===== src/rtl/queue_arb_pkg.sv =====
// Shared definitions for the queue push arbiter.
//
// Contents:
//   - arb_state_t  : one-bit FSM state type.
//   - StArb        : free round-robin arbitration (reset state).
//   - StLocked     : one producer owns the push port for a burst.
//   - STALL_CNT_WIDTH : width of the saturating stall counter.
//   - stall_cnt_max   : helper returning the counter's saturation value.

package queue_arb_pkg;

    typedef logic arb_state_t;

    localparam arb_state_t StArb    = 1'b0;
    localparam arb_state_t StLocked = 1'b1;

    localparam int unsigned STALL_CNT_WIDTH = 16;

    function automatic logic [STALL_CNT_WIDTH-1:0] stall_cnt_max();
        return {STALL_CNT_WIDTH{1'b1}};
    endfunction

endpackage


===== src/rtl/rr_priority_pick.sv =====
// Rotate-priority picker.
//
// Scans the request vector upward starting at start_i, wrapping cyclically, and
// returns the first requester found. Purely combinational.
//
// Ports:
//   req_i    in   NUM_REQ    request vector
//   start_i  in   SRC_WIDTH  index with highest priority this cycle
//   grant_o  out  NUM_REQ    one-hot winner, zero when no request
//   idx_o    out  SRC_WIDTH  index of the winner, zero when no request
//   valid_o  out  1          at least one request present

module rr_priority_pick #(
    parameter int unsigned NUM_REQ   = 4,
    parameter int unsigned SRC_WIDTH = $clog2(NUM_REQ)
) (
    input  logic [NUM_REQ-1:0]   req_i,
    input  logic [SRC_WIDTH-1:0] start_i,
    output logic [NUM_REQ-1:0]   grant_o,
    output logic [SRC_WIDTH-1:0] idx_o,
    output logic                 valid_o
);

    logic [SRC_WIDTH-1:0] cand;
    logic                 found;

    // NUM_REQ is a power of two, so SRC_WIDTH-bit addition wraps exactly at
    // NUM_REQ and no explicit modulo is needed.
    always_comb begin
        grant_o = '0;
        idx_o   = '0;
        found   = 1'b0;
        cand    = '0;
        for (int unsigned k = 0; k < NUM_REQ; k++) begin
            cand = start_i + SRC_WIDTH'(k);
            if (!found && req_i[cand]) begin
                grant_o[cand] = 1'b1;
                idx_o         = cand;
                found         = 1'b1;
            end
        end
        valid_o = found;
    end

endmodule


===== src/rtl/queue_push_arbiter.sv =====
// Round-robin push arbiter in front of a shared circular FIFO.
//
// Grants at most one producer per cycle, registers the winner's data in a
// one-entry valid/stall stage and drives the queue push port from it. A
// producer that asserts its lock bit when granted keeps the port for a burst.
//
// Ports:
//   clk           in   1                   clock, rising edge
//   reset         in   1                   synchronous, active-high
//   req_IN        in   NUM_REQ             per-producer push request (level)
//   lock_IN       in   NUM_REQ             per-producer burst lock, sampled at grant
//   reqData_IN    in   NUM_REQ*DATA_WIDTH  producer i data at [i*DATA_WIDTH +: DATA_WIDTH]
//   grant_OUT     out  NUM_REQ             one-hot or zero, transfer at this edge
//   qFull_IN      in   1                   queue full flag
//   flush_IN      in   1                   pipeline flush, also flushes the queue
//   pushReq_OUT   out  1                   registered push request to the queue
//   pushData_OUT  out  DATA_WIDTH          registered push data to the queue
//   pushSrc_OUT   out  SRC_WIDTH           producer index of the staged entry
//   locked_OUT    out  1                   FSM is in the locked state
//   stallCnt_OUT  out  16                  saturating count of stalled push cycles

module queue_push_arbiter
    import queue_arb_pkg::*;
#(
    parameter int unsigned DATA_WIDTH = 32,
    parameter int unsigned NUM_REQ    = 4,
    parameter int unsigned SRC_WIDTH  = $clog2(NUM_REQ)
) (
    input  logic                          clk,
    input  logic                          reset,
    input  logic [NUM_REQ-1:0]            req_IN,
    input  logic [NUM_REQ-1:0]            lock_IN,
    input  logic [NUM_REQ*DATA_WIDTH-1:0] reqData_IN,
    output logic [NUM_REQ-1:0]            grant_OUT,
    input  logic                          qFull_IN,
    input  logic                          flush_IN,
    output logic                          pushReq_OUT,
    output logic [DATA_WIDTH-1:0]         pushData_OUT,
    output logic [SRC_WIDTH-1:0]          pushSrc_OUT,
    output logic                          locked_OUT,
    output logic [STALL_CNT_WIDTH-1:0]    stallCnt_OUT
);

    // State
    arb_state_t                 state_q, state_d;
    logic [SRC_WIDTH-1:0]       owner_q, owner_d;
    logic [SRC_WIDTH-1:0]       rr_ptr_q, rr_ptr_d;
    logic                       out_valid_q, out_valid_d;
    logic [DATA_WIDTH-1:0]      out_data_q, out_data_d;
    logic [SRC_WIDTH-1:0]       out_src_q, out_src_d;
    logic [STALL_CNT_WIDTH-1:0] stall_cnt_q, stall_cnt_d;

    // Combinational helpers
    logic                  accept;
    logic                  can_load;
    logic                  grant_en;
    logic                  hold_lock;
    logic                  stalled;
    logic [NUM_REQ-1:0]    owner_oh;
    logic [NUM_REQ-1:0]    pick_grant;
    logic [SRC_WIDTH-1:0]  pick_idx;
    logic                  pick_valid;
    logic                  gnt_any;
    logic [SRC_WIDTH-1:0]  gnt_idx;
    logic [DATA_WIDTH-1:0] gnt_data;

    rr_priority_pick #(
        .NUM_REQ   (NUM_REQ),
        .SRC_WIDTH (SRC_WIDTH)
    ) u_pick (
        .req_i   (req_IN),
        .start_i (rr_ptr_q),
        .grant_o (pick_grant),
        .idx_o   (pick_idx),
        .valid_o (pick_valid)
    );

    always_comb begin
        accept   = out_valid_q & ~qFull_IN;
        can_load = ~out_valid_q | accept;
        grant_en = ~reset & ~flush_IN & can_load;
        stalled  = out_valid_q & qFull_IN;
        owner_oh = NUM_REQ'(1) << owner_q;
        // The lock survives only while the owner keeps both request and lock
        // high; otherwise this cycle is already arbitrated with ARB rules.
        hold_lock = (state_q == StLocked) & req_IN[owner_q] & lock_IN[owner_q];
    end

    // Grant selection. No path from reqData_IN.
    always_comb begin
        grant_OUT = '0;
        gnt_any   = 1'b0;
        gnt_idx   = '0;
        if (hold_lock) begin
            if (grant_en) begin
                grant_OUT = owner_oh;
                gnt_any   = 1'b1;
                gnt_idx   = owner_q;
            end
        end else if (grant_en && pick_valid) begin
            grant_OUT = pick_grant;
            gnt_any   = 1'b1;
            gnt_idx   = pick_idx;
        end
    end

    // AND-OR mux of the granted producer's data; grant_OUT is one-hot or zero.
    always_comb begin
        gnt_data = '0;
        for (int unsigned i = 0; i < NUM_REQ; i++) begin
            if (grant_OUT[i]) begin
                gnt_data = gnt_data | reqData_IN[i*DATA_WIDTH +: DATA_WIDTH];
            end
        end
    end

    // FSM and round-robin pointer.
    always_comb begin
        state_d  = state_q;
        owner_d  = owner_q;
        rr_ptr_d = rr_ptr_q;
        if (flush_IN) begin
            state_d = StArb;
        end else if (hold_lock) begin
            state_d = StLocked;
        end else begin
            state_d = StArb;
            if (gnt_any) begin
                rr_ptr_d = gnt_idx + SRC_WIDTH'(1);
                if (lock_IN[gnt_idx]) begin
                    state_d = StLocked;
                    owner_d = gnt_idx;
                end
            end
        end
    end

    // Output stage: a new grant and an accept may coincide (back-to-back push).
    always_comb begin
        out_valid_d = out_valid_q;
        out_data_d  = out_data_q;
        out_src_d   = out_src_q;
        if (flush_IN) begin
            out_valid_d = 1'b0;
        end else if (gnt_any) begin
            out_valid_d = 1'b1;
            out_data_d  = gnt_data;
            out_src_d   = gnt_idx;
        end else if (accept) begin
            out_valid_d = 1'b0;
        end
    end

    // Stall counter saturates and is held across a flush.
    always_comb begin
        stall_cnt_d = stall_cnt_q;
        if (stalled && !flush_IN && (stall_cnt_q != stall_cnt_max())) begin
            stall_cnt_d = stall_cnt_q + STALL_CNT_WIDTH'(1);
        end
    end

    always_ff @(posedge clk) begin
        if (reset) begin
            state_q     <= StArb;
            owner_q     <= '0;
            rr_ptr_q    <= '0;
            out_valid_q <= 1'b0;
            out_data_q  <= '0;
            out_src_q   <= '0;
            stall_cnt_q <= '0;
        end else begin
            state_q     <= state_d;
            owner_q     <= owner_d;
            rr_ptr_q    <= rr_ptr_d;
            out_valid_q <= out_valid_d;
            out_data_q  <= out_data_d;
            out_src_q   <= out_src_d;
            stall_cnt_q <= stall_cnt_d;
        end
    end

    always_comb begin
        pushReq_OUT  = out_valid_q;
        pushData_OUT = out_data_q;
        pushSrc_OUT  = out_src_q;
        locked_OUT   = (state_q == StLocked);
        stallCnt_OUT = stall_cnt_q;
    end

endmodule


===== config.mk =====
export PLATFORM = asap7
export DESIGN_NAME = queue_push_arbiter
export DESIGN_NICKNAME = d
export VERILOG_FILES = /design/src/rtl/queue_arb_pkg.sv /design/src/rtl/rr_priority_pick.sv /design/src/rtl/queue_push_arbiter.sv
export SDC_FILE = /design/constraint.sdc
export NUM_CORES = 1
export LEC_CHECK = 0
export BUFFER_PORTS_ARGS = -buffer_cell BUFx2_ASAP7_75t_R
export CAP_MARGIN = 15
export CORE_ASPECT_RATIO = 1.25
export CORE_MARGIN = 1.2
export CORE_UTILIZATION = 44
export CORNER = BC
export CTS_CLUSTER_DIAMETER = 20
export DETAILED_ROUTE_END_ITERATION = 10
export PLACE_DENSITY = 0.78
export SLEW_MARGIN = 20
export SYNTH_ARGS = -nofsm -noshare
export SYNTH_HDL_FRONTEND = slang
export SYNTH_SLANG_ARGS = --single-unit

===== constraint.sdc =====
# times in ps, capacitances in fF
create_clock -name clk -period 225 [get_ports clk]
set_input_delay 11.25 -clock clk [delete_from_list [all_inputs] [get_ports clk]]
set_output_delay 11.25 -clock clk [all_outputs]
set_load 0.5 [all_outputs]

* Word level (Yosys, flattened, before mapping) *
Index checks and enable logic that the tools add are counted.

storage, ports and cells
  register bits after elaboration = 56
  input port bits = 140
  output and inout bits = 56

operators by class
  equality and inequality tests = 1
  reduce and logical (&&, ||, !) cells = 19
  magnitude comparators = 10
  shifts and indexed selects = 1
  muxes and demuxes = 52
  bitwise operators = 18
  add/subtract/negate cells = 5

operators with widths
  operator               number
  $mux 32                4
  $or 32x32->32          3
  $mux 4                 7
  $mux 1                 23
  $lt 2x3->1 const B     6
  $add 16x1->16 const B  1
  $ne 16x16->1 const B   1
  $bmux 1 s2             7
  $mux 2                 7
  $or 4x4->4             3
  $logic_and 1x1->1      10
  $demux 1 s2            4
  $ge 2x1->1 const B     4
  $and 1x1->1            6
  $not 1->1              5
  $add 2x1->2 const B    2
  $add 2x2->2 const B    2
  $logic_not 1->1        4
  $reduce_and 4->1       1
  $shl 1x2->4 const A    1
  $reduce_and 3->1       1
  $reduce_and 2->1       1
  $reduce_bool 2->1      1
  $reduce_or 2->1        1
  $or 1x1->1             1

* Logic depth before layout (Yosys ltp) *
Gate-level depths: netlist (run 1).

  depth in word-level cells = 22
  gate-level depth with buffers = 10
  mapped depth without buffers = 7

* By module *
A second synthesis (run 1) with hierarchy kept.

unflattened totals
  cells, all modules = 380
  area total of the unflattened synthesis = 49.135 sq um

by module, submodules not included
  module              area an instance (sq um)  cells an instance  sequential area each (sq um)  instances
  queue_push_arbiter  45.490                    347                16.330                        1
  rr_priority_pick    3.645                     33                 0.000                         1

* Worst setup path before layout (run 1) *
No wires, ideal clock.

  path type = flip-flop to flip-flop
  start point = reg owner_q[0]
  end point = reg owner_q[1]
  arrival time = 235.3 ps
  slack = -20.3 ps
  clock period less this slack = 245.3 ps
  cell stages (with the launch flop) = 8
  path through = DFFHQNx1 > INVx1 > AOI211x1 > OR5x1 > OA21x2 > OA221x2 > OR3x1 > AO33x2

on the way
  word-level cells in the longest chain between the ends = 8

ends and longest elaborated chain
  item                               RTL line                   text
  start, declared                    queue_push_arbiter.sv:46   logic [SRC_WIDTH-1:0] owner_q, owner_d;
  start signal, assigned             queue_push_arbiter.sv:173  owner_q <= owner_d;
  $bmux 1 s2                         queue_push_arbiter.sv:86   hold_lock = (state_q == StLocked) & req_IN[owner_q] & lock_IN[owner_q];
  $mux 1 (implied by the code)       queue_push_arbiter.sv:86
  $and 1x1->1 (2 in a row)           queue_push_arbiter.sv:86
  $mux 2                             queue_push_arbiter.sv:94   if (hold_lock) begin
  $bmux 1 s2                         queue_push_arbiter.sv:130  if (lock_IN[gnt_idx]) begin
  $mux 1 (implied by the code)       queue_push_arbiter.sv:130
  $reduce_and 4->1 (no source line)  n/a

Several ways; a longest one is shown, not always the timed one. The select of a mux whose other input is x is not followed.
A chain may end at the register's enable or synchronous reset.

* Worst setup path after layout (run 1) *
  start point = reg owner_q[0]
  end point = out grant_OUT[2]

on the way
  word-level cells in the longest chain between the ends = 5

ends and longest elaborated chain
  item                          RTL line                  text
  $bmux 1 s2                    queue_push_arbiter.sv:86
  $mux 1 (implied by the code)  queue_push_arbiter.sv:86
  $and 1x1->1 (2 in a row)      queue_push_arbiter.sv:86
  $mux 4 *                      queue_push_arbiter.sv:94
  end, declared                 queue_push_arbiter.sv:34  output logic [NUM_REQ-1:0] grant_OUT,

Every way passes the cells marked *; elsewhere a longest branch is shown, timed or not. The select of a mux whose other input is x is not followed.

==> flow_summary.ini, run 1 <==
[die]
ios = 196
dieArea_um2 = 184.3
num_rows = 45
fp.coreArea_um2 = 120.7
start_util_pct = 45.42
die_height_um = 14.88
die_x_um = 12.39

[clock_tree]
cts_root_buf = BUFx4
cts.sinks = 56
cts_max_path_buffers = 2
htreeDepth = 2
clkSlewWorstSetupHoldPaths_ps = 23
clk_latency_ps = 45
cts_tree = done
cts_buffers = 5

[critical_path]
cp.required_ps = 214
critPathKind = flop to primary output
path_max_fanout = 6
critPathCaptureType = primary output
cp.arrival_ps = 243
start_kind = flop

[run_status]
status = finished with violations
violations = negative setup slack

[synth]
synth-warning-count = 1
syn_avg_cell_area_um2 = 0.1177
synth_top_cell_by_area = DFFHQNx1
synth_simple_gate_area_share_pct = 27.04
synth_compound_area_share_pct = 32.54
postSynthCellCount = 466
yosysTopAreaCellShare_pct = 29.78
synth_commonest_cells = 75 x AND2x2, 65 x INVx1, 56 x DFFHQNx1, 41 x NAND2x1, 40 x OA21x2
synth_most_common_cell = AND2x2
synth_comb_area_leader = compound AO/OA/AOI/OAI gates
synth_nets = 606
ys_seq_area_share_pct = 29.78
synthAdderAreaFrac_pct = 0
synthFlopType = DFFHQNx1
synthTopCellsByArea = DFFHQNx1 30%, AND2x2 12%, AO221x1 9.6%
synth_xor_area_share_pct = 0.8774
synth_seq_cells = 56
async_flop_share_pct = 0
synth_cell_types = 31
syn-cell-area_um2 = 54.84

[global_routing]
grtUsageTotal_pct = 10.89
grt_pass1_vias = 5495
grt_pass1_wl_mm = 2.620
overflow = 0
grt_max_degree = 50

[final_layout]
area_growth_pct = 49.00
antennaDiodeCount = 0
final_cells = 840
finalNetCount = 889
drive_above_1_share_pct = 65.07
design_area_um2 = 81.71

[drt]
post_drt_wl_per_cell_um = 2.077
viasPerCell = 6.673
wl_m3_um = 839
route.detailed.drc = 0
highest_layer = M5
wl_m4_um = 197
dr.pass1.iters = 4
wl_m2_um = 547
drtIter0Drc = 172
num_vias = 5605
ant_nets = 0
drt-total-wl_mm = 1.745

[timing]
min_period_ps = 253.9
slew_viol_final = 0
setup_slack_ps = -28.91
fmax_mhz = 3938
finalCritPeriodShare_pct = 112.8
rsz0062_at_grt = true
slew_headroom_pct = 51.82
setup_viol = 40
fin_skew_ps = 2.911
tns_ps = -876.9
tightest_slew_ps = 154.2
hold_viol = 0
whs_ps = 0.9025

[placement]
place_inst = 770
gp_congestion = 0.5683
pre_cts_slack_ps = -19.17
portBuffers = 195
dpl_cell_area_um2 = 74.37
dp_hpwl_mm = 1.287

[flow_run]
maxCapViolCount = 0

[power]
leakagePower_nw = 57.11
peakVddDrop_uv = 4836
power_density_mw_per_mm2 = 11560

[hold_path]
hold_class = input pin to flop
final timing paths:
check                           to  slack [ps]  cells after the start             start
setup / recovery      grant_OUT[2]         -29                      8        owner_q[0]
hold reg to reg   stallCnt_OUT[13]          51                      2  stallCnt_OUT[13]
hold / removal    pushData_OUT[12]         0.9                      3    reqData_IN[44]
setup reg to reg   pushData_OUT[7]         -26                      9        owner_q[0]
metrics by stage:
step | power [mW] | utilization, %
3_3_place_gp | 0.6741 | 61.61
2_1_floorplan | 0.5702 | -
5_1_grt | 0.9677 | 67.68
6_report | 0.9445 | 67.68
4_1_cts | 0.9392 | 66.85
3_5_place_dp | 0.6768 | 61.61
area by class of cell:
type	count	area (um^2)
clock buffers	8	1.094
repair buffers	309	25.22
fillers	627	39.02
flip-flops and latches	56	16.34
well taps	90	2.624
multi-input cells	312	33.56
inverters	65	2.858
timing repair:
action | in CTS | in global routing
setup buffers | 13 | 3
hold endpoints to repair | 30 | 11
hold buffers | 32 | 11
resized for setup | 31 | 3
pin swaps | 32 | 19
endpoints found under the setup margin | 42 | 41
cloned | 4 | 1
state kept, by name (all words and copies together), names as in the netlist:
register and flops:
pushData_OUT 32, stallCnt_OUT 16, owner_q 2, pushSrc_OUT 2, rr_ptr_q 2, locked_OUT 1
pushReq_OUT 1
metal layers:
layer	track usage, %	up-vias
M1	-	2185
M2	21.27	2862
M3	22.39	435
M4	3.481	123
M5	5.835	0
M6	0	0
M7	0	-
kinds of logic after synthesis:
family	count (synthesis)
AOI/OAI and AO/OA	143
DFF	56
and+or+nand+nor	166
buffers and inverters	98
xor gates and xnor gates	3
power by group:
part	leakage [nW]	total, mW	switching, mW	internal (mW)
registers	9.20	0.410	0.0137	0.396
logic	47.0	0.286	0.111	0.175
clock network	0.924	0.248	0.124	0.124
total	57.1	0.945	0.248	0.696
critical path: stages, from the launching register on:
cell      delay, ps
DFFHQNx2         55
INVx2            13
BUFx3            16
AO211x2          23
AND4x1           28
AO22x2           23
BUFx6f           15
AND2x4           14
BUFx6f           11
cells in the final DEF (no fill, tap or decap), types with 4 or more instances in the layout:
| cell type | count |
|---|---|
| BUFx4 | 5 |
| AND2x2 | 73 |
| OAI21x1 | 7 |
| AOI211x1 | 4 |
| OA211x2 | 34 |
| OR2x2 | 6 |
| AND3x1 | 11 |
| NOR2x1 | 6 |
| DFFHQNx1 | 55 |
| AO221x1 | 35 |
| BUFx2 | 234 |
| INVx1 | 64 |
| BUFx3 | 51 |
| OR4x1 | 4 |
| BUFx6f | 21 |
| AO21x1 | 10 |
| OR3x1 | 13 |
| OA21x2 | 40 |
| NAND2x1 | 41 |
(Power assumes the default switching activity.)
==> run 2, diff against run 1 <==
--- a/config.mk
+++ b/config.mk
@@ -7,7 +7,6 @@
 export LEC_CHECK = 0
 export BUFFER_PORTS_ARGS = -buffer_cell BUFx2_ASAP7_75t_R
 export CAP_MARGIN = 15
-export CORE_ASPECT_RATIO = 1.25
 export CORE_MARGIN = 1.2
 export CORE_UTILIZATION = 44
 export CORNER = BC
==> run 2 against run 1 <==
  * The run still ends with negative setup slack unresolved
  * First-iteration DRC count fell by 2.3%
  * Fmax about the same
  * Hold slack gained 0.20 ps
  * Die area fell by 0.19%
  * Combinational power about the same
  * Clock skew increased by 0.61 ps
  * Wire length shrank 3.8%
  * Non-clock buffer count is 13 lower
  * Setup slack hardly changed
  * Count of clock-buffer cells in the layout stayed put
  * Critical endpoint unchanged
  * Largest cell class unchanged
==> flow_summary.ini, run 2 (synthesis results as in run 1) <==
[die]
ios = 196
start_util_pct = 45.87
fp.coreArea_um2 = 119.6
dieArea_um2 = 184.0
die_height_um = 13.56
die_x_um = 13.56
num_rows = 40

[power]
power_density_mw_per_mm2 = 11580
leakagePower_nw = 58.11
comb_power_share_pct = 30.3
p_int_mw = 0.6955
p_seq_share_pct = 43.6
peakVddDrop_uv = 7244
clock_power_share_pct = 26.1
p_sw_share_pct = 25.98
power.switching_mw = 0.2441

[clock_tree]
clk_latency_ps = 45
cts.sinks = 56
cts_tree = done
cts_buffers = 5
cts_max_path_buffers = 2
htreeDepth = 2
clkSlewWorstSetupHoldPaths_ps = 23
cts_root_buf = BUFx4

[critical_path]
reg2reg_depth = 8
critPathKind = flop to primary output
cp_common_cell = BUFx3
cp.required_ps = 214
critPathCaptureType = primary output
reg2reg_from = owner_q[0]
cp.arrival_ps = 243
critPathCapture = grant_OUT[2]
startpoint = owner_q[0]
worst-r2r-setup-slack_ps = -28
start_kind = flop
path_max_fanout = 5
critical-path-slowest-cell = DFFHQNx2
crit_chain = AND3x1, BUFx3, AO211x2, AND4x1, AO22x2, BUFx3, AND2x4, BUFx6f
max_stage_delay_ps = 51
regToRegEndpoint = owner_q[1]

[timing]
min_period_ps = 253.9
setup_viol = 40
tns_ps = -850.3
tightest_slew_ps = 87.21
setup_slack_ps = -28.90
whs_ps = 1.107
hold_viol = 0
slew_viol_final = 0
finalCritPeriodShare_pct = 112.8
fin_skew_ps = 3.522
slew_headroom_pct = 72.75
rsz0062_at_grt = true
fmax_mhz = 3939

[placement]
dp_hpwl_mm = 1.285
dpl_cell_area_um2 = 73.94
gp_congestion = 0.5404
portBuffers = 195

[final_layout]
drive_above_1_share_pct = 64.18
antennaDiodeCount = 0
area_growth_pct = 47.99
fillers = 612
final_cell_mix = 216 x BUFx2, 64 x INVx1, 62 x AND2x2
mostFrequentLayoutCell = BUFx2
design_area_um2 = 81.15
finalNetCount = 876
post-route-util_pct = 67.88
largest_register_ffs = 32

[run_status]
violations = negative setup slack
status = finished with violations

[global_routing]
grt_pass1_wl_mm = 2.467
grt_pass1_vias = 5125
grt_max_degree = 38
grtUsageTotal_pct = 10.44
overflow = 0

[drt]
post_drt_wl_per_cell_um = 2.054
ant_nets = 0
drt-total-wl_mm = 1.678
drtIter0Drc = 168
route.detailed.drc = 0
viasPerCell = 6.660
dr.pass1.iters = 4
num_vias = 5441

[hold_path]
hold_class = input pin to flop

[flow_run]
maxCapViolCount = 0
==> run 2: through the flow <==
step / cells / setup WS [ps] / total power, mW
finish: 817 / -28.90 / 0.9396
global route: 817 / -33.58 / 0.9642
CTS: 804 / -29.04 / 0.9335
detailed placement: 761 / -19.45 / 0.6735
global placement: 761 / -13.26 / 0.6702
floorplan: 466 / -14.82 / 0.5702
==> run 2: worst max-delay path, delay by kind of cell, from the launching register on <==
family	cells	cell delay, ps
buffers and inverters	3	40
AO/OA/AOI/OAI	2	38
AND/OR/NAND/NOR	3	67
flip-flops	1	51
==> run 2: final cells by class <==
cell class | instances | area (um^2) | share of cell area (%)
Timing Repair Buffer | 296 | 24.55 | 30.26
Tap cell | 80 | 2.333 | 2.875
Multi-Input combinational cell | 312 | 33.97 | 41.86
Sequential cell | 56 | 16.34 | 20.14
Inverter | 65 | 2.858 | 3.521
Clock buffer | 8 | 1.094 | 1.347
==> run 2: worst min path at each step <==
stage | start | to | cells after the start
6_report | reqData_IN[63] | pushData_OUT[31] | 3
5_1_grt | reqData_IN[8] | pushData_OUT[8] | 3
3_5_place_dp | reset | locked_OUT | 3
3_3_place_gp | reset | locked_OUT | 3
4_1_cts | reqData_IN[27] | pushData_OUT[27] | 3
2_1_floorplan | reset | rr_ptr_q[0] | 2
==> run 2: repair_timing <==
item	in CTS	in global routing
resized for setup	48	8
endpoints found under the hold margin	16	9
setup endpoints to repair	41	43
pin swaps	22	19
gates cloned	4	0
setup buffers	17	5
hold buffers	16	9
==> run 2: power groups by stage <==
| stage | combinational, mW | sequential, mW | clock, mW |
|---|---|---|---|
| final | 0.284 | 0.410 | 0.246 |
| after floorplan | 0.148 | 0.423 | 0 |
| after CTS | 0.275 | 0.410 | 0.248 |
| after global routing | 0.295 | 0.411 | 0.258 |
| after detailed placement | 0.249 | 0.425 | 0 |
| after global placement | 0.246 | 0.424 | 0 |
==> run 2: metal layers <==
| layer | up-vias | part of all wire [%] | wire (um) | global-route usage [%] |
|---|---|---|---|---|
| M7 | - | 0 | 0 | 0 |
| M6 | 0 | 0 | 0 | 0 |
| M5 | 0 | 9.9 | 166 | 5.622 |
| M4 | 135 | 12 | 203 | 3.047 |
| M3 | 405 | 45 | 762 | 20.67 |
| M2 | 2742 | 32 | 545 | 21.85 |
| M1 | 2159 | - | - | - |
==> run 3, diff against run 2 <==
--- a/config.mk
+++ b/config.mk
@@ -12,6 +12,7 @@
 export CORNER = BC
 export CTS_CLUSTER_DIAMETER = 20
 export DETAILED_ROUTE_END_ITERATION = 10
+export MAX_ROUTING_LAYER = M5
 export PLACE_DENSITY = 0.78
 export SLEW_MARGIN = 20
 export SYNTH_ARGS = -nofsm -noshare
==> run 3 against run 2 <==
  * The flow still finishes with violations (negative setup slack)
  * Power decreased by 4.4%
  * Clock power shrank 20%
  * Via count is 1.3% higher
  * Non-clock buffer count up 12
  * Largest power group unchanged
==> flow_summary.ini, run 3 (synthesis results as in run 1) <==
[final_layout]
area_growth_pct = 49.99
final_cells = 829
largest_register_ffs = 32
mostFrequentLayoutCell = BUFx2
antennaDiodeCount = 0
final_cell_mix = 224 x BUFx2, 64 x INVx1, 60 x AND2x2
finalNetCount = 888
drive_above_1_share_pct = 64.89

[critical_path]
critPathKind = flop to primary output
cp.required_ps = 214
critPathCaptureType = primary output
start_kind = flop
cp.arrival_ps = 241
path_max_fanout = 5

[timing]
tightest_slew_ps = 90.55
slew_viol_final = 0
setup_slack_ps = -27.56
setup_viol = 40
hold_viol = 0
finalCritPeriodShare_pct = 112.2
fmax_mhz = 3960
slew_headroom_pct = 71.70
fin_skew_ps = 2.972
min_period_ps = 252.6
rsz0062_at_grt = true

[clock_tree]
clk_latency_ps = 45
cts_tree = done
cts_max_path_buffers = 2
cts_root_buf = BUFx4
cts.sinks = 56
htreeDepth = 2
cts_buffers = 5
clkSlewWorstSetupHoldPaths_ps = 23

[power]
power_density_mw_per_mm2 = 10920
peakVddDrop_uv = 6864
leakagePower_nw = 59.83

[placement]
pre_cts_slack_ps = -17.73
gp_congestion = 0.5794
portBuffers = 195
dp_hpwl_mm = 1.273
place_inst = 761

[global_routing]
grt_pass1_wl_mm = 2.482
overflow = 0
grtUsageTotal_pct = 13.54
grt_max_degree = 38
grt_pass1_vias = 5219

[drt]
drt-total-wl_mm = 1.728
ant_nets = 0
route.detailed.drc = 0
post_drt_wl_per_cell_um = 2.084
viasPerCell = 6.651
dr.pass1.iters = 4
num_vias = 5514
drtIter0Drc = 148

[flow_run]
maxCapViolCount = 0

[hold_path]
hold_class = input pin to flop

[die]
fp.coreArea_um2 = 119.6
die_x_um = 13.56
die_height_um = 13.56
dieArea_um2 = 184.0
start_util_pct = 45.87
num_rows = 40
ios = 196

[run_status]
violations = negative setup slack
status = finished with violations
==> run 3: timing repair <==
item	4_1_cts	5_1_grt
setup buffers	9	16
pin swaps	35	22
endpoints found under the hold margin	20	9
gates resized for setup	27	35
endpoints found under the setup margin	42	42
hold buffers	21	9
cloned	3	4
==> run 3: where the power goes <==
group | switching (mW) | internal (mW) | total (mW) | leakage [nW]
logic | 0.111 | 0.180 | 0.292 | 50.1
registers | 0.0138 | 0.396 | 0.410 | 9.20
clock network | 0.121 | 0.0760 | 0.197 | 0.554
total | 0.246 | 0.652 | 0.898 | 59.8
==> run 3: layer usage <==
layer / GRT usage, % / share of wire, % / routed length [um] / vias up
M1: - / - / - / 2183
M2: 22.31 / 34 / 588 / 2822
M3: 20.67 / 45 / 785 / 379
M4: 2.612 / 11 / 191 / 130
M5: 5.241 / 9.4 / 163 / 0
M6: - / 0 / 0 / 0
M7: - / 0 / 0 / -
==> run 3: final timing paths <==
| kind | start | to | slack (ps) | cells after the start |
|---|---|---|---|---|
| worst min-delay path | reqData_IN[15] | pushData_OUT[15] | 0.9 | 3 |
| worst min register to register | stallCnt_OUT[13] | stallCnt_OUT[13] | 51 | 2 |
| worst max register to register | owner_q[0] | owner_q[1] | -27 | 8 |
| worst max-delay path | owner_q[0] | grant_OUT[2] | -28 | 8 |
==> run 3: stage by stage <==
stage	setup TNS, ps	power, mW	util, %	hold slack, ps	cell area, um^2
finish	-867.9	0.8982	68.79	0.8586	82.25
global route	-1048	0.9205	68.79	0.02823	82.25
CTS	-837.5	0.8774	65.44	0.01533	78.24
detailed placement	-574.6	0.6732	61.84	35.70	73.94
global placement	-427.0	0.6703	61.84	35.56	73.94
floorplan	-464.6	0.5702	-	18.31	54.89
==> run 3: area by class of cell <==
class / count / area (um^2)
Fill cell: 612 / 37.31
Multi-Input combinational cell: 312 / 34.10
Timing Repair Buffer: 308 / 25.84
Sequential cell: 56 / 16.34
Inverter: 65 / 2.858
Tap cell: 80 / 2.333
Clock buffer: 8 / 0.7727
==> run 3: critical path, cell delays in order, from the launching register on <==
cell and delay (ps):
DFFHQNx2 51, AND3x1 25, BUFx3 15, AO211x2 17
AND4x2 29, AO22x2 19, BUFx3 15, AND2x4 14
BUFx3 11
